This design was run with modified .lib files in place of the original ASAP7 PDK's. Gate delays, capacitances and power were changed (see the excerpt below), so these are not the results of the original ASAP7. The PDK's .lef, .gds and wire RC files are unchanged.

## src/rtl/imem_loader.sv

```systemverilog
// imem_loader: boot-time instruction memory loader.
// Accepts a length byte followed by big-endian 32-bit words over a byte
// valid/ready stream. Each word is written to instruction memory one cycle
// after its last byte arrives. The CPU is held in reset until a load completes.
// Optional feature macro: IMEM_LOADER_CHECKSUM_EN adds a trailing XOR checksum
// byte that must match all data bytes before the load counts as done.
module imem_loader #(
   parameter int DEPTH = 64
) (
   input  logic        clk,
   input  logic        reset,
   input  logic        start,
   input  logic [7:0]  in_data,
   input  logic        in_valid,
   output logic        in_ready,
   output logic        wr_en,
   output logic [31:0] wr_addr,
   output logic [31:0] wr_data,
   output logic        cpu_hold,
   output logic        done,
   output logic        error
);

   localparam int         IDX_W   = $clog2(DEPTH) + 1;
   localparam logic [8:0] DEPTH_L = 9'(DEPTH);

   typedef enum logic [2:0] {
      S_IDLE,
      S_LEN,
      S_DATA,
      S_CSUM,
      S_DONE,
      S_ERROR
   } state_t;

   state_t            state_q, state_d;
   logic [1:0]        byte_cnt_q, byte_cnt_d;
   logic [IDX_W-1:0]  word_idx_q, word_idx_d;
   logic [IDX_W-1:0]  len_q, len_d;
   logic [31:0]       asm_q, asm_d;
   logic              wr_en_q, wr_en_d;
   logic [31:0]       wr_addr_q, wr_addr_d;
   logic [31:0]       wr_data_q, wr_data_d;
`ifdef IMEM_LOADER_CHECKSUM_EN
   logic [7:0]        xor_q, xor_d;
`endif

   // State, assembly and write-port registers; reset discards any partial load.
   always_ff @(posedge clk or posedge reset) begin
      if (reset) begin
         state_q    <= S_IDLE;
         byte_cnt_q <= '0;
         word_idx_q <= '0;
         len_q      <= '0;
         asm_q      <= '0;
         wr_en_q    <= 1'b0;
         wr_addr_q  <= '0;
         wr_data_q  <= '0;
`ifdef IMEM_LOADER_CHECKSUM_EN
         xor_q      <= '0;
`endif
      end else begin
         state_q    <= state_d;
         byte_cnt_q <= byte_cnt_d;
         word_idx_q <= word_idx_d;
         len_q      <= len_d;
         asm_q      <= asm_d;
         wr_en_q    <= wr_en_d;
         wr_addr_q  <= wr_addr_d;
         wr_data_q  <= wr_data_d;
`ifdef IMEM_LOADER_CHECKSUM_EN
         xor_q      <= xor_d;
`endif
      end
   end

   // Next-state logic, byte assembly and status outputs decoded from state.
   always_comb begin
      state_d    = state_q;
      byte_cnt_d = byte_cnt_q;
      word_idx_d = word_idx_q;
      len_d      = len_q;
      asm_d      = asm_q;
      wr_en_d    = 1'b0;
      wr_addr_d  = wr_addr_q;
      wr_data_d  = wr_data_q;
`ifdef IMEM_LOADER_CHECKSUM_EN
      xor_d      = xor_q;
`endif
      in_ready   = 1'b0;
      cpu_hold   = 1'b1;
      done       = 1'b0;
      error      = 1'b0;

      case (state_q)
         S_IDLE: begin
            if (start) state_d = S_LEN;
         end
         S_LEN: begin
            in_ready = 1'b1;
            if (in_valid) begin
               if (in_data == 8'd0 || {1'b0, in_data} > DEPTH_L) begin
                  state_d = S_ERROR;
               end else begin
                  len_d      = IDX_W'(in_data);
                  word_idx_d = '0;
                  byte_cnt_d = '0;
`ifdef IMEM_LOADER_CHECKSUM_EN
                  xor_d      = '0;
`endif
                  state_d    = S_DATA;
               end
            end
         end
         S_DATA: begin
            in_ready = 1'b1;
            if (in_valid) begin
               byte_cnt_d = byte_cnt_q + 2'd1;
`ifdef IMEM_LOADER_CHECKSUM_EN
               xor_d      = xor_q ^ in_data;
`endif
               case (byte_cnt_q)
                  2'd0: asm_d[31:24] = in_data;
                  2'd1: asm_d[23:16] = in_data;
                  2'd2: asm_d[15:8]  = in_data;
                  default: begin
                     // Fourth byte: register the full word for next cycle's write.
                     wr_en_d    = 1'b1;
                     wr_addr_d  = 32'({word_idx_q, 2'b00});
                     wr_data_d  = {asm_q[31:8], in_data};
                     word_idx_d = word_idx_q + 1'b1;
                     if (word_idx_q == len_q - 1'b1) begin
`ifdef IMEM_LOADER_CHECKSUM_EN
                        state_d = S_CSUM;
`else
                        state_d = S_DONE;
`endif
                     end
                  end
               endcase
            end
         end
`ifdef IMEM_LOADER_CHECKSUM_EN
         S_CSUM: begin
            in_ready = 1'b1;
            if (in_valid) state_d = (in_data == xor_q) ? S_DONE : S_ERROR;
         end
`endif
         S_DONE: begin
            done     = 1'b1;
            cpu_hold = 1'b0;
            if (start) state_d = S_LEN;
         end
         S_ERROR: begin
            error = 1'b1;
            if (start) state_d = S_LEN;
         end
         default: state_d = S_IDLE;
      endcase
   end

   assign wr_en   = wr_en_q;
   assign wr_addr = wr_addr_q;
   assign wr_data = wr_data_q;

endmodule

```

## config.mk

```make
export PLATFORM = asap7
export DESIGN_NAME = imem_loader
export DESIGN_NICKNAME = d
export VERILOG_FILES = /design/src/rtl/imem_loader.sv
export SDC_FILE = /design/constraint.sdc
export NUM_CORES = 1
export LEC_CHECK = 0
export BUFFER_PORTS_ARGS = -buffer_cell BUFx2_ASAP7_75t_R
export CAP_MARGIN = 5
export CORE_MARGIN = 1.5
export CORE_UTILIZATION = 50
export CORNER = TC
export DETAILED_ROUTE_END_ITERATION = 10
export HOLD_SLACK_MARGIN = 5.0
export PLACE_DENSITY = 0.74
export SLEW_MARGIN = 20
export SYNTH_ARGS = -nofsm -noshare
export SYNTH_HDL_FRONTEND = slang
export SYNTH_SLANG_ARGS = --single-unit
export TC_NLDM_LIB_FILES = /design/modified/asap7sc7p5t_AO_RVT_TT_nldm_211120.lib /design/modified/asap7sc7p5t_INVBUF_RVT_TT_nldm_220122.lib /design/modified/asap7sc7p5t_OA_RVT_TT_nldm_211120.lib /design/modified/asap7sc7p5t_SIMPLE_RVT_TT_nldm_211120.lib /design/modified/asap7sc7p5t_SEQ_RVT_TT_nldm_220123.lib
```

## constraint.sdc

```tcl
# times in ps, capacitances in fF
create_clock -name clk -period 250 [get_ports clk]
set_input_delay 12.5 -clock clk [delete_from_list [all_inputs] [get_ports clk]]
set_output_delay 12.5 -clock clk [all_outputs]
set_load 1 [all_outputs]
```

## asap7_excerpts/config.mk

```make
# Some lines of asap7/config.mk
# A value set with ?= is a default, which the design's own settings replace.
export DONT_USE_CELLS          = *x1p*_ASAP7* *xp*_ASAP7*
export DONT_USE_CELLS          += SDF* ICG*
export MIN_ROUTING_LAYER       ?= M2
export MIN_CLK_ROUTING_LAYER   ?= M4
export MAX_ROUTING_LAYER       ?= M7
```

## asap7_excerpts/tech.lef

```lef
# Some lines of asap7/lef/asap7_tech_1x_201209.lef
LAYER M1
  TYPE ROUTING ;
  DIRECTION VERTICAL ;
  PITCH 0.036 ;
  WIDTH 0.018 ;
END M1
LAYER M2
  TYPE ROUTING ;
  DIRECTION HORIZONTAL ;
  WIDTH 0.018 ;
  PITCH 0.045 0.036 ;
END M2
LAYER M3
  TYPE ROUTING ;
  DIRECTION VERTICAL ;
  PITCH 0.036 ;
  WIDTH 0.018 ;
END M3
LAYER M4
  TYPE ROUTING ;
  DIRECTION HORIZONTAL ;
  PITCH 0.048 ;
  WIDTH 0.024 ;
END M4
LAYER M5
  TYPE ROUTING ;
  DIRECTION VERTICAL ;
  PITCH 0.048 ;
  WIDTH 0.024 ;
END M5
LAYER M6
  TYPE ROUTING ;
  DIRECTION HORIZONTAL ;
  PITCH 0.064 ;
  WIDTH 0.032 ;
END M6
LAYER M7
  TYPE ROUTING ;
  DIRECTION VERTICAL ;
  PITCH 0.064 ;
  WIDTH 0.032 ;
  TYPE ROUTING ;
  DIRECTION VERTICAL ;
END M7
# Some lines of asap7/lef/asap7sc7p5t_28_R_1x_220121a.lef
SITE asap7sc7p5t
  CLASS CORE ;
  SIZE 0.054 BY 0.270 ;
END asap7sc7p5t
```

## asap7_excerpts/setRC.tcl

```tcl
# Some lines of asap7/setRC.tcl
# Resistance in kohm and capacitance in fF, per um of wire. Final timing uses extracted values instead.
set_layer_rc -layer M2 -resistance 4.62311E-02 -capacitance 1.84542E-01
set_layer_rc -layer M3 -resistance 3.63251E-02 -capacitance 1.53955E-01
set_layer_rc -layer M4 -resistance 2.03083E-02 -capacitance 1.89434E-01
set_layer_rc -layer M5 -resistance 1.93005E-02 -capacitance 1.71593E-01
set_layer_rc -layer M6 -resistance 1.18619E-02 -capacitance 1.76146E-01
set_layer_rc -layer M7 -resistance 1.25311E-02 -capacitance 1.47030E-01
set_wire_rc -signal -resistance 3.23151E-02 -capacitance 1.73323E-01
set_wire_rc -clock -resistance 5.13971E-02 -capacitance 1.44549E-01
```

## asap7_excerpts/modified/cells.lib

```liberty
/* modified .lib: these are not the original PDK's values */
/* Excerpt of the modified library that the flow read. Cells: for some kinds of gate, the type with
   the most total area after synthesis (run 1). It also covers part of the worst setup path after
   layout (run 1). Some of that path's arcs have their delay table, with only the index points near
   the path's slews and loads. Where several tables fit an arc's edges, the slowest sets its delay;
   tables that set no delay on this path are left out. The other tables are samples, cut to their
   first index points. Units and nominal conditions, the same in each file, are given once.
   Everything else is left out. */
/* /design/modified/asap7sc7p5t_AO_RVT_TT_nldm_211120.lib (modified) */
library (asap7sc7p5t_AO_RVT_TT_nldm_211120) {
  delay_model : table_lookup;
  capacitive_load_unit (1,ff);
  leakage_power_unit : "1pW";
  time_unit : "1ps";
  voltage_unit : "1V";
  nom_voltage : 0.7;
  lu_table_template (delay_template_7x7_x1) {
    variable_1 : input_net_transition;
    variable_2 : total_output_net_capacitance;
  }
  cell (AO21x1_ASAP7_75t_R) {
    area : 0.08748;
    leakage_power () {
      value : 105.56;
    }
    pin (Y) {
      direction : output;
      function : "(A1 * A2) + (B)";
    }
    pin (A1) {
      direction : input;
      capacitance : 0.461501;
    }
    pin (A2) {
      direction : input;
      capacitance : 0.473117;
    }
    pin (B) {
      direction : input;
      capacitance : 0.473712;
    }
  }
  cell (AO221x1_ASAP7_75t_R) {
    area : 0.1458;
    pin (Y) {
      direction : output;
      function : "(A1 * A2) + (B1 * B2) + (C)";
      timing () {
        related_pin : "B1";
        timing_sense : positive_unate;
        timing_type : combinational;
        when : "(A1 * !A2 * B2 * !C)";
        cell_rise (delay_template_7x7_x1) {
          index_1 ("10, 20");
          index_2 ("0.72, 1.44");
          values ( \
            "13.4634, 15.5232", \
            "15.2164, 17.2682" \
          );
        }
      }
    }
    pin (A1) {
      direction : input;
      capacitance : 0.391685;
    }
    pin (A2) {
      direction : input;
      capacitance : 0.363213;
    }
    pin (B1) {
      direction : input;
      capacitance : 0.429804;
    }
    pin (B2) {
      direction : input;
      capacitance : 0.402512;
    }
    pin (C) {
      direction : input;
      capacitance : 0.399776;
    }
  }
}
/* /design/modified/asap7sc7p5t_INVBUF_RVT_TT_nldm_220122.lib (modified) */
library (asap7sc7p5t_INVBUF_RVT_TT_nldm_211120) {
  lu_table_template (delay_template_7x7_x1) {
    variable_1 : input_net_transition;
    variable_2 : total_output_net_capacitance;
  }
  cell (BUFx2_ASAP7_75t_R) {
    area : 0.0729;
    leakage_power () {
      value : 144.612;
    }
    pin (Y) {
      direction : output;
      function : "A";
      timing () {
        related_pin : "A";
        timing_sense : positive_unate;
        timing_type : combinational;
        cell_rise (delay_template_7x7_x1) {
          index_1 ("5, 10");
          index_2 ("1.44, 2.88, 5.76");
          values ( \
            "9.08372, 10.8622, 14.067", \
            "10.0372, 11.7783, 15.0419" \
          );
        }
      }
    }
    pin (A) {
      direction : input;
      capacitance : 0.427423;
    }
  }
  cell (INVx1_ASAP7_75t_R) {
    area : 0.04374;
    leakage_power () {
      value : 42.4618;
    }
    pin (Y) {
      direction : output;
      function : "!A";
      timing () {
        related_pin : "A";
        timing_sense : negative_unate;
        timing_type : combinational;
        cell_rise (delay_template_7x7_x1) {
          index_1 ("5, 10");
          index_2 ("0.72, 1.44, 2.88");
          values ( \
            "5.04222, 7.18411, 11.3701", \
            "6.35053, 8.47961, 12.6384" \
          );
        }
      }
    }
    pin (A) {
      direction : input;
      capacitance : 0.607529;
    }
  }
}
/* /design/modified/asap7sc7p5t_OA_RVT_TT_nldm_211120.lib (modified) */
library (asap7sc7p5t_OA_RVT_TT_nldm_211120) {
  lu_table_template (delay_template_7x7_x1) {
    variable_1 : input_net_transition;
    variable_2 : total_output_net_capacitance;
  }
  power_lut_template (power_template_7x7_x1) {
    variable_1 : input_transition_time;
    variable_2 : total_output_net_capacitance;
  }
  cell (OA21x2_ASAP7_75t_R) {
    area : 0.10206;
    leakage_power () {
      value : 231.169;
    }
    pin (Y) {
      direction : output;
      function : "(A1 * B) + (A2 * B)";
      internal_power () {
        related_pin : "B";
        when : "(!A1 * A2)";
        rise_power (power_template_7x7_x1) {
          index_1 ("5, 10, 20");
          index_2 ("1.44, 2.88");
          values ( \
            "0.18193, 0.190722", \
            "0.178051, 0.186578", \
            "0.173668, 0.177616" \
          );
        }
      }
    }
    pin (A1) {
      direction : input;
      capacitance : 0.471481;
    }
    pin (A2) {
      direction : input;
      capacitance : 0.497157;
    }
    pin (B) {
      direction : input;
      capacitance : 0.486756;
    }
  }
  cell (OA31x2_ASAP7_75t_R) {
    area : 0.2187;
    pin (Y) {
      direction : output;
      function : "(A1 * B1) + (A2 * B1) + (A3 * B1)";
      timing () {
        related_pin : "B1";
        timing_sense : positive_unate;
        timing_type : combinational;
        when : "(A1 * !A2 * !A3)";
        cell_rise (delay_template_7x7_x1) {
          index_1 ("5, 10, 20");
          index_2 ("1.44, 2.88, 5.76");
          values ( \
            "24.6534, 28.1772, 34.134", \
            "25.758, 29.2952, 35.2476", \
            "27.8421, 31.3812, 37.3251" \
          );
        }
      }
    }
    pin (A1) {
      direction : input;
      capacitance : 0.749493;
    }
    pin (A2) {
      direction : input;
      capacitance : 0.753369;
    }
    pin (A3) {
      direction : input;
      capacitance : 0.904094;
    }
    pin (B1) {
      direction : input;
      capacitance : 0.42653;
    }
  }
}
/* /design/modified/asap7sc7p5t_SIMPLE_RVT_TT_nldm_211120.lib (modified) */
library (asap7sc7p5t_SIMPLE_RVT_TT_nldm_211120) {
  lu_table_template (delay_template_7x7_x1) {
    variable_1 : input_net_transition;
    variable_2 : total_output_net_capacitance;
  }
  power_lut_template (power_template_7x7_x1) {
    variable_1 : input_transition_time;
    variable_2 : total_output_net_capacitance;
  }
  cell (AND3x1_ASAP7_75t_R) {
    area : 0.08748;
    leakage_power () {
      value : 90.684;
    }
    pin (Y) {
      direction : output;
      function : "(A * B * C)";
    }
    pin (A) {
      direction : input;
      capacitance : 0.460009;
    }
    pin (B) {
      direction : input;
      capacitance : 0.431352;
    }
    pin (C) {
      direction : input;
      capacitance : 0.430786;
    }
  }
  cell (AND4x1_ASAP7_75t_R) {
    area : 0.10206;
    pin (Y) {
      direction : output;
      function : "(A * B * C * D)";
      timing () {
        related_pin : "D";
        timing_sense : positive_unate;
        timing_type : combinational;
        cell_rise (delay_template_7x7_x1) {
          index_1 ("10, 20");
          index_2 ("0.72, 1.44");
          values ( \
            "29.582, 33.6172", \
            "31.0937, 35.1223" \
          );
        }
      }
    }
    pin (A) {
      direction : input;
      capacitance : 0.463804;
    }
    pin (B) {
      direction : input;
      capacitance : 0.430966;
    }
    pin (C) {
      direction : input;
      capacitance : 0.428457;
    }
    pin (D) {
      direction : input;
      capacitance : 0.442868;
    }
  }
  cell (NAND2x1_ASAP7_75t_R) {
    area : 0.08748;
    leakage_power () {
      value : 87.5861;
    }
    pin (Y) {
      direction : output;
      function : "(!A) + (!B)";
      timing () {
        related_pin : "A";
        timing_sense : negative_unate;
        timing_type : combinational;
        cell_rise (delay_template_7x7_x1) {
          index_1 ("5, 10, 20");
          index_2 ("0.72, 1.44, 2.88");
          values ( \
            "6.22626, 8.00478, 11.4737", \
            "7.2555, 9.0924, 12.5497", \
            "9.45042, 11.2527, 14.7529" \
          );
        }
      }
      internal_power () {
        related_pin : "B";
        rise_power (power_template_7x7_x1) {
          index_1 ("5, 10, 20");
          index_2 ("0.72, 1.44, 2.88");
          values ( \
            "0.352889, 0.366927, 0.378296", \
            "0.339006, 0.350004, 0.362726", \
            "0.325272, 0.333641, 0.346317" \
          );
        }
      }
    }
    pin (A) {
      direction : input;
      capacitance : 0.821852;
    }
    pin (B) {
      direction : input;
      capacitance : 0.821975;
    }
  }
  cell (NOR3x1_ASAP7_75t_R) {
    area : 0.16038;
    leakage_power () {
      value : 105.865;
    }
    pin (Y) {
      direction : output;
      function : "(!A * !B * !C)";
      timing () {
        related_pin : "A";
        timing_sense : negative_unate;
        timing_type : combinational;
        cell_rise (delay_template_7x7_x1) {
          index_1 ("5, 10");
          index_2 ("0.72, 1.44");
          values ( \
            "5.40638, 7.16915", \
            "6.20096, 8.01261" \
          );
        }
      }
    }
    pin (A) {
      direction : input;
      capacitance : 1.13162;
    }
    pin (B) {
      direction : input;
      capacitance : 1.09926;
    }
    pin (C) {
      direction : input;
      capacitance : 1.06227;
    }
  }
  cell (OR3x1_ASAP7_75t_R) {
    area : 0.08748;
    leakage_power () {
      value : 107.677;
    }
    pin (Y) {
      direction : output;
      function : "(A) + (B) + (C)";
      timing () {
        related_pin : "A";
        timing_sense : positive_unate;
        timing_type : combinational;
        cell_rise (delay_template_7x7_x1) {
          index_1 ("5, 10");
          index_2 ("0.72, 1.44, 2.88");
          values ( \
            "8.64806, 10.6372, 14.4175", \
            "9.73726, 11.7227, 15.5089" \
          );
        }
      }
    }
    pin (A) {
      direction : input;
      capacitance : 0.561934;
    }
    pin (B) {
      direction : input;
      capacitance : 0.525409;
    }
    pin (C) {
      direction : input;
      capacitance : 0.525681;
    }
  }
  cell (TIEHIx1_ASAP7_75t_R) {
    area : 0.04374;
    leakage_power () {
      value : 1.14865;
    }
    pin (H) {
      direction : output;
      function : "1";
    }
  }
  cell (XNOR2x1_ASAP7_75t_R) {
    area : 0.17496;
    pin (Y) {
      direction : output;
      function : "(A * B) + (!A * !B)";
      timing () {
        related_pin : "B";
        timing_sense : positive_unate;
        timing_type : combinational;
        when : "A";
        cell_rise (delay_template_7x7_x1) {
          index_1 ("10, 20, 40");
          index_2 ("0.72, 1.44");
          values ( \
            "19.8957, 21.9113", \
            "22.1439, 24.1118", \
            "25.7648, 27.8189" \
          );
        }
      }
    }
    pin (A) {
      direction : input;
      capacitance : 1.17006;
    }
    pin (B) {
      direction : input;
      capacitance : 1.16759;
    }
  }
  cell (XOR2x2_ASAP7_75t_R) {
    area : 0.16038;
    leakage_power () {
      value : 256.046;
    }
    pin (Y) {
      direction : output;
      function : "(A * !B) + (!A * B)";
    }
    pin (A) {
      direction : input;
      capacitance : 0.709044;
    }
    pin (B) {
      direction : input;
      capacitance : 0.748464;
    }
  }
}
/* /design/modified/asap7sc7p5t_SEQ_RVT_TT_nldm_220123.lib (modified) */
library (asap7sc7p5t_SEQ_RVT_TT_nldm_220123) {
  lu_table_template (delay_template_7x7) {
    variable_1 : input_net_transition;
    variable_2 : total_output_net_capacitance;
  }
  power_lut_template (passive_power_template_7x1) {
    variable_1 : input_transition_time;
  }
  cell (DFFASRHQNx1_ASAP7_75t_R) {
    area : 0.37908;
    leakage_power () {
      value : 357.808;
    }
    pin (QN) {
      direction : output;
      function : "IQN";
      timing () {
        related_pin : "CLK";
        timing_sense : non_unate;
        timing_type : rising_edge;
        cell_fall (delay_template_7x7) {
          index_1 ("10, 20");
          index_2 ("2.88, 5.76");
          values ( \
            "44.1251, 52.7197", \
            "46.276, 54.8721" \
          );
        }
      }
    }
    pin (CLK) {
      direction : input;
      capacitance : 0.333287;
      internal_power () {
        when : "(!D * !RESETN * !SETN * !QN)";
        rise_power (passive_power_template_7x1) {
          index_1 ("5, 10, 20");
          values ( \
            "0.38984, 0.385598, 0.378473" \
          );
        }
      }
    }
    pin (D) {
      direction : input;
      capacitance : 0.404409;
    }
    pin (RESETN) {
      direction : input;
      capacitance : 0.532649;
    }
    pin (SETN) {
      direction : input;
      capacitance : 0.777204;
    }
    ff (IQN,IQNN) {
      clear : "!SETN";
      clocked_on : "CLK";
      next_state : "!D";
      preset : "!RESETN";
    }
  }
}
```

Results with the modified .lib:
# Use of the excerpt's cells after synthesis (run 1)
# synth_cells_by_type
cell_type	count	area_um2
DFFASRHQNx1	83	31.464
OA21x2	71	7.246
NAND2x1	63	5.511
BUFx2	42	3.062
INVx1	62	2.712
AO21x1	27	2.362
AND3x1	11	0.962
OR3x1	10	0.875
XOR2x2	4	0.642
AND4x1	6	0.612
XNOR2x1	2	0.350
NOR3x1	2	0.321
AO221x1	2	0.292
OA31x2	1	0.219
TIEHIx1	1	0.044
types not in the excerpt (15)	35	3.893
total	422	60.565

# Worst setup path after layout (run 1), arc by arc
# Extracted parasitics: loads include the wires, and delays are computed at the effective capacitance, not at the whole load.
# layout_launch
path_kind	reg-to-reg
launch_clk_at_ps	30.7
# layout_path_arcs
cell_type	pins	edges	input_wire_delay_ps	in_slew_ps	fanout	load_fF	cell_delay_ps	out_arrival_ps
DFFASRHQNx1	CLK -> QN	rise -> fall	0.0	11.7	5	4.39	48.7	79.4
XOR2x2	B -> Y	fall -> rise	0.3	32.4	1	1.33	39.8	119.6
XNOR2x1	B -> Y	rise -> rise	0.1	12.0	1	0.68	20.2	139.9
AND4x1	D -> Y	rise -> rise	0.1	14.3	1	0.92	31.3	171.3
OA21x2	B -> Y	rise -> rise	0.1	15.8	3	2.58	23.7	195.2
AO221x1	B1 -> Y	rise -> rise	0.4	15.3	1	0.72	14.4	209.9
OA31x2	B1 -> Y	rise -> rise	0.1	7.4	1	0.49	22.8	232.9
# layout_path_end
t_arrival_ps	232.9
t_required_ps	268.8
path_slack_ps	35.9

Results with the modified .lib:
==> results of run 1 <==
worst reg2reg max path, stage by stage (launching register included):
cell	delay (ps)
DFFASRHQNx1	49
XOR2x2	40
XNOR2x1	20
AND4x1	31
OA21x2	24
AO221x1	15
OA31x2	23
per-stage QoR:
step                hold slack [ps]  cells  instance area (µm²)  power [mW]  utilization
detailed placement            35.41    626                68.99       1.731       0.5828
finish                        5.380    648                71.25       1.970       0.6018
global route                  5.015    648                71.25       2.034       0.6018
CTS                           5.102    647                71.18       1.980       0.6012
global placement              33.64    626                68.99       1.722       0.5828
floorplan                     23.82    528                65.20       1.574            -
final timing paths:
| kind | from | slack [ps] | endpoint |
|---|---|---|---|
| worst min-delay path | in_data[0] | 5 | wr_data[0] |
| worst max-delay path | word_idx_q[3] | 36 | state_q[0] |
| worst min register to register | wr_addr[2] | 35 | wr_addr[2] |
| max in group asynchronous | reset | 185 | state_q[2] |
| worst max register to register | word_idx_q[3] | 36 | state_q[0] |
| min in group asynchronous | reset | 10 | wr_data[0] |
layout make-up:
class	count	area, µm²	share of cell area
clock buffer	14	1.677	0.02353
timing repair buffer	68	5.176	0.07264
inverter	62	2.726	0.03826
tie	108	4.724	0.06630
multi-input combinational	231	23.01	0.3229
tap	80	2.333	0.03274
sequential	83	31.46	0.4416
clock inverter	2	0.1458	0.002046
per-layer routing:
metal | up-vias | wire (µm)
M7 | - | 0
M5 | 2 | 53
M2 | 2256 | 406
M6 | 0 | 0
M3 | 268 | 591
M1 | 1504 | -
M4 | 71 | 98
placed cells by master, fill, tap and decap left out, types with 5 or more instances in the layout:
cell type and instances:
OR3x1 10, NAND2x1 63, AOI21x1 5, BUFx2 63, OA21x2 71, AND4x1 6
AO21x1 27, OR2x2 6, INVx1 61, AND3x1 11, BUFx3 5, BUFx4 9
DFFASRHQNx1 83, TIEHIx1 83, TIELOx1 25
state kept, by name, indices dropped and copies added (netlist names):
name	flops
len_q	7
byte_cnt_q	2
wr_en	1
asm_q	24
wr_addr	7
state_q	3
word_idx_q	7
wr_data	32
repair_timing:
| action | CTS | global route |
|---|---|---|
| endpoints found under the hold margin | 11 | 5 |
| hold buffers | 5 | 1 |
| setup buffers | 0 | 0 |
logic make-up (layout without fill, tap and decap cells):
group,Yosys count,after routing,share of synthesized area
AO/OA/AOI/OAI,113,113,0.1907
AND/OR/NAND/NOR,110,110,0.1675
buffers and inverters,106,146,0.09918
flip-flops,83,83,0.5195
XOR/XNOR,8,8,0.02167
other,2,108,0.001444
power groups by stage:
stage,logic [mW],registers [mW],clock network [mW]
2_1_floorplan,0.533,1.04,0
3_3_place_gp,0.668,1.05,0
3_5_place_dp,0.676,1.05,0
4_1_cts,0.681,1.05,0.254
5_1_grt,0.711,1.05,0.268
6_report,0.674,1.04,0.252
==> metrics.md, run 1 <==
| Metric | Value |
|---|---|
| Sequential fraction of the synthesis area | `0.5195` |
| Synth Cell Area | `60.57 µm²` |
| Most used DFF post-synth | `DFFASRHQNx1` |
| Routed Antenna Nets | `0` |
| IO Port Bufs | `55` |
| # IOs | `a little over 80` |
| Setup slack after layout | `35.93 ps` |
| Placer Congestion | `0.5259` |
| Die Height | `14.01 µm` |
| # nets final | `575` |
| Core Box Area | `118.4 µm²` |
| Top-count cell post-synth | `DFFASRHQNx1` |
| Peak fanout along the critical path | `5` |
| Max Slew Vio Count | `0` |
| Buf+Inv Stages, Crit Path | `0` |
| CP startpoint kind | `register` |
| RSZ-0062 raised after global routing | `no` |
| Arr. time, crit path | `233 ps` |
| Clk slew on worst S/H paths | `12 ps` |
| HP Class | `in2reg` |
| Max frequency | `4671 MHz` |
| Vias in the first global route | `3578` |
| Crit end category | `register` |
| Crit-path max cell delay | `49 ps` |
| CTS max path bufs | `2` |
| Worst r2r path cells | `6` |
| Pwr/cell area | `27650 nW/µm²` |
| Critical path depth | `6` |
| Synth warn | `1` |
| Avg Vias per Cell | `6.329` |
| GR Layer Usage M3 | `0.1497` |
| Critical path's top delay family | `compound AO/OA/AOI/OAI gates` |
| Max stage delay cell, worst path | `DFFASRHQNx1` |
| P_int | `~1.5 mW` |
| M4 Usage GRT | `0.01692` |
| P_sw | `437.1 µW` |
| Synthesis-stage register bit count | `between 80 and 90` |
| Mean post-synth cell area | `0.1435 µm²` |
| DPL Wire Length | `835.9 µm` |
| Root buffer cell | `BUFx4` |
| Row count | `40` |
| Maximum VDD drop | `13.20 mV` |
| Via count | `4101` |
| Asr flop ratio synth | `1.000` |
| Worst Path Required | `around 270 ps` |
| CP Class | `reg2reg` |
| Max Cap Viol | `0` |
| Max-slew headroom | `0.6436` |
| Diode count | `0` |
| WL per Instance | `1.773 µm` |
| All-Layer GR Usage | `0.07228` |
| Area growth syn-to-layout | `17.65%` |
| Pre-CTS WS | `38.20 ps` |
| Starting DRT DRC Count | `a little under 90` |
| Crit path time final | `214.1 ps` |
| Drt pass-1 iters | `2` |
| Worst Skew | `roughly 2.3 ps` |
| Seq pwr share | `0.530` |
| Top-area cell type share of the netlist area | `0.5195` |
| Ratio of cells with drive above 1 in the final layout | `0.3116` |
| M2 GRT Util | `0.1597` |
| Hold Vio Cnt, Final | `0` |
| Mapped Cells | `422` |
| Critical path, cell by cell | `XOR2x2 -> XNOR2x1 -> AND4x1 -> OA21x2 -> AO221x1 -> OA31x2` |
| Final period util | `0.8563` |
| Grt total ovfl | `0` |
| Later-pin clock latency in the skew report | `a little over 30 ps` |
| Residual DRC | `0` |
| CTS tree | `built` |
| Filler cell count | `671` |
| Total wire length | `between 1000 and 1500 µm` |
| Most frequent cells after synthesis | `DFFASRHQNx1, OA21x2, NAND2x1` |
| Status | `completed` |
| Initial core utilization | `0.5116` |
| Total die area | `a little under 200 µm²` |
| H-tree depth | `3` |
| Yosys cell types | `30` |
| Busiest layer in global routing | `M2` |
| Gate power share | `0.342` |
| Clock power share | `0.128` |
| Sw Share | `0.2218` |
| First-pass GRT wire length | `~1800 µm` |
| Worst-margin pin slew | `114.0 ps` |
| Cts bufs inserted | `9` |
| Clock sink total | `83` |
| Die X | `between 10 and 15 µm` |
| Final setup fails | `0` |
| Largest net degree at the start of global routing | `50` |
| Main area contributors after synthesis | `DFFASRHQNx1, OA21x2, NAND2x1, BUFx2, INVx1` |
| Post-cts repair resize count | `0` |
| Worst hold path stage count | `2` |
| Synth area leader | `DFFASRHQNx1` |
| Leak | `53.43 nW` |
| Setup TNS | `0 ps` |
(Power assumes the default switching activity.)
==> run 2, diff against run 1 <==
--- a/config.mk
+++ b/config.mk
@@ -5,14 +5,16 @@
 export SDC_FILE = /design/constraint.sdc
 export NUM_CORES = 1
 export LEC_CHECK = 0
-export BUFFER_PORTS_ARGS = -buffer_cell BUFx2_ASAP7_75t_R
 export CAP_MARGIN = 5
 export CORE_MARGIN = 1.5
 export CORE_UTILIZATION = 50
 export CORNER = TC
 export DETAILED_ROUTE_END_ITERATION = 10
+export DONT_BUFFER_PORTS = 1
+export GPL_TIMING_DRIVEN = 0
 export HOLD_SLACK_MARGIN = 5.0
-export PLACE_DENSITY = 0.74
+export PLACE_DENSITY = 0.68
+export SKIP_LAST_GASP = 1
 export SLEW_MARGIN = 20
 export SYNTH_ARGS = -nofsm -noshare
 export SYNTH_HDL_FRONTEND = slang
Results with the modified .lib:
==> run 2 against run 1 <==
Net effect:
- non-clock buffer count shrank 2
- first-iteration DRC count grew 53%
- global-route usage grew 0.77 points
- clock power shrank 2%
- sequential cell count is the same
- critical path type unchanged
- clock skew shrank 0.33 ps
- power shrank 4.4%
- critical endpoint is now asm_q[15]
- cell count shrank 0.31%
- combinational power shrank 12%
- sequential power is essentially flat
- utilization grew 0.17 points
==> metrics.md, run 2 (synthesized netlist as in run 1, its figures left out) <==
| Metric | Value |
|---|---|
| Status | `completed` |
| P_sw | `421.6 µW` |
| CTS max path bufs | `2` |
| Max-slew headroom | `0.8642` |
| Starting DRT DRC Count | `135` |
| CP Class | `reg2reg` |
| Final period util | `0.8893` |
| First-pass GRT wire length | `1948 µm` |
| All-Layer GR Usage | `0.07997` |
| HP Class | `in2reg` |
| Sw Share | `0.2239` |
| Peak fanout along the critical path | `10` |
| Largest register FFs | `32` |
| P_int | `1.461 mW` |
| Filler cell count | `645` |
| Seq pwr share | `0.554` |
| Clock sink total | `83` |
| Leak | `55.45 nW` |
| Die X | `14.01 µm` |
| Pwr/cell area | `26350 nW/µm²` |
| FF/Latch Area | `31.46 µm²` |
| Critical path's top delay family | `simple AND/OR/NAND/NOR gates` |
| Fin area | `slightly above 70 µm²` |
| Total wire length | `1254 µm` |
| Maximum VDD drop | `around 11 mV` |
| Worst R2R Setup Slack | `28 ps` |
| Area growth syn-to-layout | `17.98%` |
| Worst Skew | `1.954 ps` |
| CP startpoint kind | `register` |
| Crit path time final | `222.3 ps` |
| Max Cap Viol | `0` |
| Pre-CTS WS | `35.70 ps` |
| Max stage delay cell, worst path | `DFFASRHQNx1` |
| WL per Instance | `1.941 µm` |
| Max frequency | `4498 MHz` |
| Final setup fails | `0` |
| Worst-margin pin slew | `43.46 ps` |
| IO Port Bufs | `0` |
| Arr. time, crit path | `242 ps` |
| Vias in the first global route | `3673` |
| Later-pin clock latency in the skew report | `31 ps` |
| Setup TNS | `0 ps` |
| Grt total ovfl | `0` |
| Row count | `40` |
| Critical path, cell by cell | `INVx1 -> AND4x1 -> BUFx2 -> AND2x2 -> NAND2x1 -> BUFx2 -> NAND2x1 -> OA21x2 -> BUFx2` |
| Worst hold slack | `6.828 ps` |
| CTS tree | `built` |
| Clk slew on worst S/H paths | `12 ps` |
| H-tree depth | `3` |
| Crit end category | `register` |
| Max Slew Vio Count | `0` |
| Die Height | `14.01 µm` |
| Critical Path Most Common Cell | `BUFx2` |
| Buf+Inv Stages, Crit Path | `4` |
| DPL Wire Length | `between 800 and 900 µm` |
| Placer Congestion | `0.5366` |
| # IOs | `slightly above 80` |
| # nets final | `573` |
| Avg Vias per Cell | `around 6.2` |
| Ratio of cells with drive above 1 in the final layout | `0.3092` |
| Drt pass-1 iters | `4` |
| Post-cts repair resize count | `0` |
| Via count | `4023` |
| Total die area | `196.1 µm²` |
| Worst Path Required | `approximately 270 ps` |
| Setup slack after layout | `27.69 ps` |
| Cts bufs inserted | `9` |
| Clock power share | `0.131` |
| Post-DP Area | `68.19 µm²` |
| Diode count | `0` |
| Gate power share | `0.315` |
| Root buffer cell | `BUFx4` |
| Initial core utilization | `0.5116` |
| RSZ-0062 raised after global routing | `no` |
| Hold Vio Cnt, Final | `0` |
| Residual DRC | `0` |
| Largest net degree at the start of global routing | `35` |
| Multi-input logic area | `approximately 23 µm²` |
| Core Box Area | `roughly 120 µm²` |
| Routed Antenna Nets | `0` |
| Crit-path max cell delay | `a little under 50 ps` |
| Most frequent cells in the layout | `DFFASRHQNx1, TIEHIx1, OA21x2, NAND2x1, BUFx2` |
[run 2: final timing paths]
path,cells after the start,startpoint,to
worst max-delay path,9,state_q[1],asm_q[15]
worst min-delay path,3,in_data[7],byte_cnt_q[1]
worst max register to register,9,state_q[1],asm_q[15]
worst min register to register,1,wr_addr[2],wr_addr[2]
max in group asynchronous,5,reset,state_q[2]
min in group asynchronous,5,reset,wr_data[3]
[run 2: routing by layer]
layer	track usage	up-vias	wire length, µm
M1	-	1500	-
M2	0.1691	2199	424
M3	0.1690	250	639
M4	0.02356	74	125
M5	0.02894	0	64
M6	0	0	0
M7	0	-	0
[run 2: cell type report]
type | instances | area share
Buffer | 44 | 0.04611
Clock buffer | 13 | 0.02265
Clock inverter | 3 | 0.002653
Inverter | 62 | 0.03816
Multi-Input combinational cell | 231 | 0.3220
Sequential cell | 83 | 0.4403
Tap cell | 80 | 0.03265
Tie cell | 108 | 0.06611
Timing Repair Buffer | 22 | 0.02938
[run 2: worst reg2reg max path: cells and delay by family (launching register included)]
| family | cells | stage delay, ps |
|---|---|---|
| buffers and inverters | 4 | 64 |
| AO/OA/AOI/OAI | 1 | 18 |
| AND/OR/NAND/NOR | 4 | 80 |
| flip-flops | 1 | 49 |
[run 2: per-stage QoR]
| step | power (mW) | instances | util |
|---|---|---|---|
| after floorplan | 1.574 | 528 | - |
| final | 1.883 | 646 | 0.6036 |
| after CTS | 1.891 | 640 | 0.5999 |
| after global routing | 1.944 | 646 | 0.6036 |
| after global placement | 1.626 | 608 | 0.5704 |
| after detailed placement | 1.639 | 610 | 0.5760 |
[run 2: what timing repair did]
action,4_1_cts,5_1_grt
setup endpoints to repair,0,0
endpoints found under the hold margin,92,15
hold buffers,14,6
setup buffers,0,0
[run 2: power groups by stage]
stage,sequential [mW],clock (mW),combinational [mW]
after global placement,1.05,0,0.571
after CTS,1.04,0.249,0.597
final,1.04,0.246,0.593
after floorplan,1.04,0,0.533
after detailed placement,1.05,0,0.584
after global routing,1.05,0.263,0.627
==> run 3, diff against run 2 <==
--- a/config.mk
+++ b/config.mk
@@ -13,6 +13,7 @@
 export DONT_BUFFER_PORTS = 1
 export GPL_TIMING_DRIVEN = 0
 export HOLD_SLACK_MARGIN = 5.0
+export MAX_ROUTING_LAYER = M5
 export PLACE_DENSITY = 0.68
 export SKIP_LAST_GASP = 1
 export SLEW_MARGIN = 20
Results with the modified .lib:
==> run 3 against run 2 <==
Net effect:
- sequential cell count unchanged
- non-clock buffer count unchanged
- global-route usage up 2.4 points
- hold slack better by 0.47 ps
- cell count unchanged
- largest power group unchanged
- sequential share of layout area unchanged
==> metrics.md, run 3 (synthesized netlist as in run 1, its figures left out) <==
| Metric | Value |
|---|---|
| Status | `completed` |
| Residual DRC | `0` |
| Row count | `40` |
| DPL Wire Length | `894.1 µm` |
| Routed Antenna Nets | `0` |
| Post-cts repair resize count | `0` |
| Critical path, cell by cell | `INVx1 -> AND4x1 -> BUFx2 -> AND2x2 -> NAND2x1 -> BUFx2 -> NAND2x1 -> OA21x2 -> BUFx2` |
| Crit end category | `register` |
| # nets final | `about 570` |
| All-Layer GR Usage | `0.1043` |
| H-tree depth | `3` |
| Critical Path Most Common Cell | `BUFx2` |
| RSZ-0062 raised after global routing | `no` |
| Die Height | `between 10 and 15 µm` |
| Total die area | `196.1 µm²` |
| Worst-margin pin slew | `roughly 44 ps` |
| HP Class | `in2reg` |
| Post-CTS Setup Bufs | `0` |
| CP startpoint kind | `register` |
| Total wire length | `1252 µm` |
| Diode count | `0` |
| Later-pin clock latency in the skew report | `31 ps` |
| IO Port Bufs | `0` |
| Cts bufs inserted | `9` |
| Largest net degree at the start of global routing | `35` |
| Initial core utilization | `0.5116` |
| Clk slew on worst S/H paths | `12 ps` |
| # IOs | `81` |
| Grt total ovfl | `0` |
| First-pass GRT wire length | `just under 2000 µm` |
| CP Class | `reg2reg` |
| Worst hold slack | `7.297 ps` |
| Setup slack after layout | `27.37 ps` |
| Root buffer cell | `BUFx4` |
| Hold Buf Count CTS | `14` |
| Placer Congestion | `approximately 0.56` |
| Via count | `4038` |
| Pwr/cell area | `26350 nW/µm²` |
| Max-slew headroom | `0.8636` |
| Die X | `14.01 µm` |
| Peak fanout along the critical path | `10` |
| Max frequency | `4492 MHz` |
| Avg Vias per Cell | `between 6 and 7` |
| Max Cap Viol | `0` |
| Starting DRT DRC Count | `152` |
| Arr. time, crit path | `242 ps` |
| Maximum VDD drop | `between 10 and 15 mV` |
| Worst Skew | `2.045 ps` |
| WL per Instance | `1.938 µm` |
| Max stage delay cell, worst path | `DFFASRHQNx1` |
| CTS tree | `built` |
| Setup TNS | `0 ps` |
| Area growth syn-to-layout | `17.98%` |
| Crit-path max cell delay | `49 ps` |
| CTS max path bufs | `2` |
| Core Box Area | `118.4 µm²` |
| Final period util | `0.8905` |
| Worst Path Required | `269 ps` |
| Most frequent cells in the layout | `DFFASRHQNx1, TIEHIx1, OA21x2, NAND2x1, BUFx2` |
| Crit path time final | `222.6 ps` |
| Hold Vio Cnt, Final | `0` |
| Clock sink total | `83` |
| Final setup fails | `0` |
| Leak | `55.45 nW` |
| Ratio of cells with drive above 1 in the final layout | `0.3092` |
| Max Slew Vio Count | `0` |
| Pre-CTS WS | `between 30 and 40 ps` |
| Largest register FFs | `32` |
| Drt pass-1 iters | `2` |
| Vias in the first global route | `3662` |
run 3: cell counts in the layout (fill, tap and decap cells not counted):
Identical to the previous run, type by type.
run 3: layout make-up:
cell class                      count  area (µm²)
Clock buffer                       13       1.618
Tap cell                           80       2.333
Timing Repair Buffer               22       2.100
Multi-Input combinational cell    231       23.01
Inverter                           62       2.726
Fill cell                         645       46.93
Clock inverter                      3      0.1895
Buffer                             44       3.295
Tie cell                          108       4.724
Sequential cell                    83       31.46
run 3: path summary, 6_finish.rpt:
check                      startpoint            end  slack [ps]  cells after the start
setup / recovery           state_q[1]      asm_q[15]          27                      9
hold / removal             in_data[7]  byte_cnt_q[0]           7                      3
setup reg to reg           state_q[1]      asm_q[15]          27                      9
hold reg to reg            wr_addr[2]     wr_addr[2]          35                      1
max in group asynchronous       reset       len_q[1]         220                      5
min in group asynchronous       reset     wr_data[4]           9                      5
run 3: report_power, final:
part | leakage [nW] | switching, mW | total, mW | internal, mW
combinational | 34.1 | 0.213 | 0.592 | 0.379
sequential | 19.0 | 0.102 | 1.04 | 0.942
clock | 2.30 | 0.106 | 0.247 | 0.141
total | 55.5 | 0.421 | 1.88 | 1.46
run 3: routing by layer:
metal,GRT usage,vias to the layer above,wire length (µm)
M1,-,1500,-
M2,0.1693,2222,427
M3,0.1668,237,629
M4,0.02296,79,119
M5,0.03246,0,74
M6,-,0,0
M7,-,-,0
run 3: per-stage QoR:
step	utilization	instances	power, mW	cell area, µm²
floorplan	-	528	1.574	65.20
global placement	0.5704	608	1.626	67.53
detailed placement	0.5760	610	1.638	68.19
CTS	0.5999	640	1.891	71.02
global route	0.6036	646	1.944	71.46
finish	0.6036	646	1.883	71.46
run 3: worst max-delay path: cells and delay by family (launching register included):
family                 cells  cell delay (ps)
buffers and inverters      4               63
AO/OA/AOI/OAI              1               18
flip-flops                 1               49
AND/OR/NAND/NOR            4               78
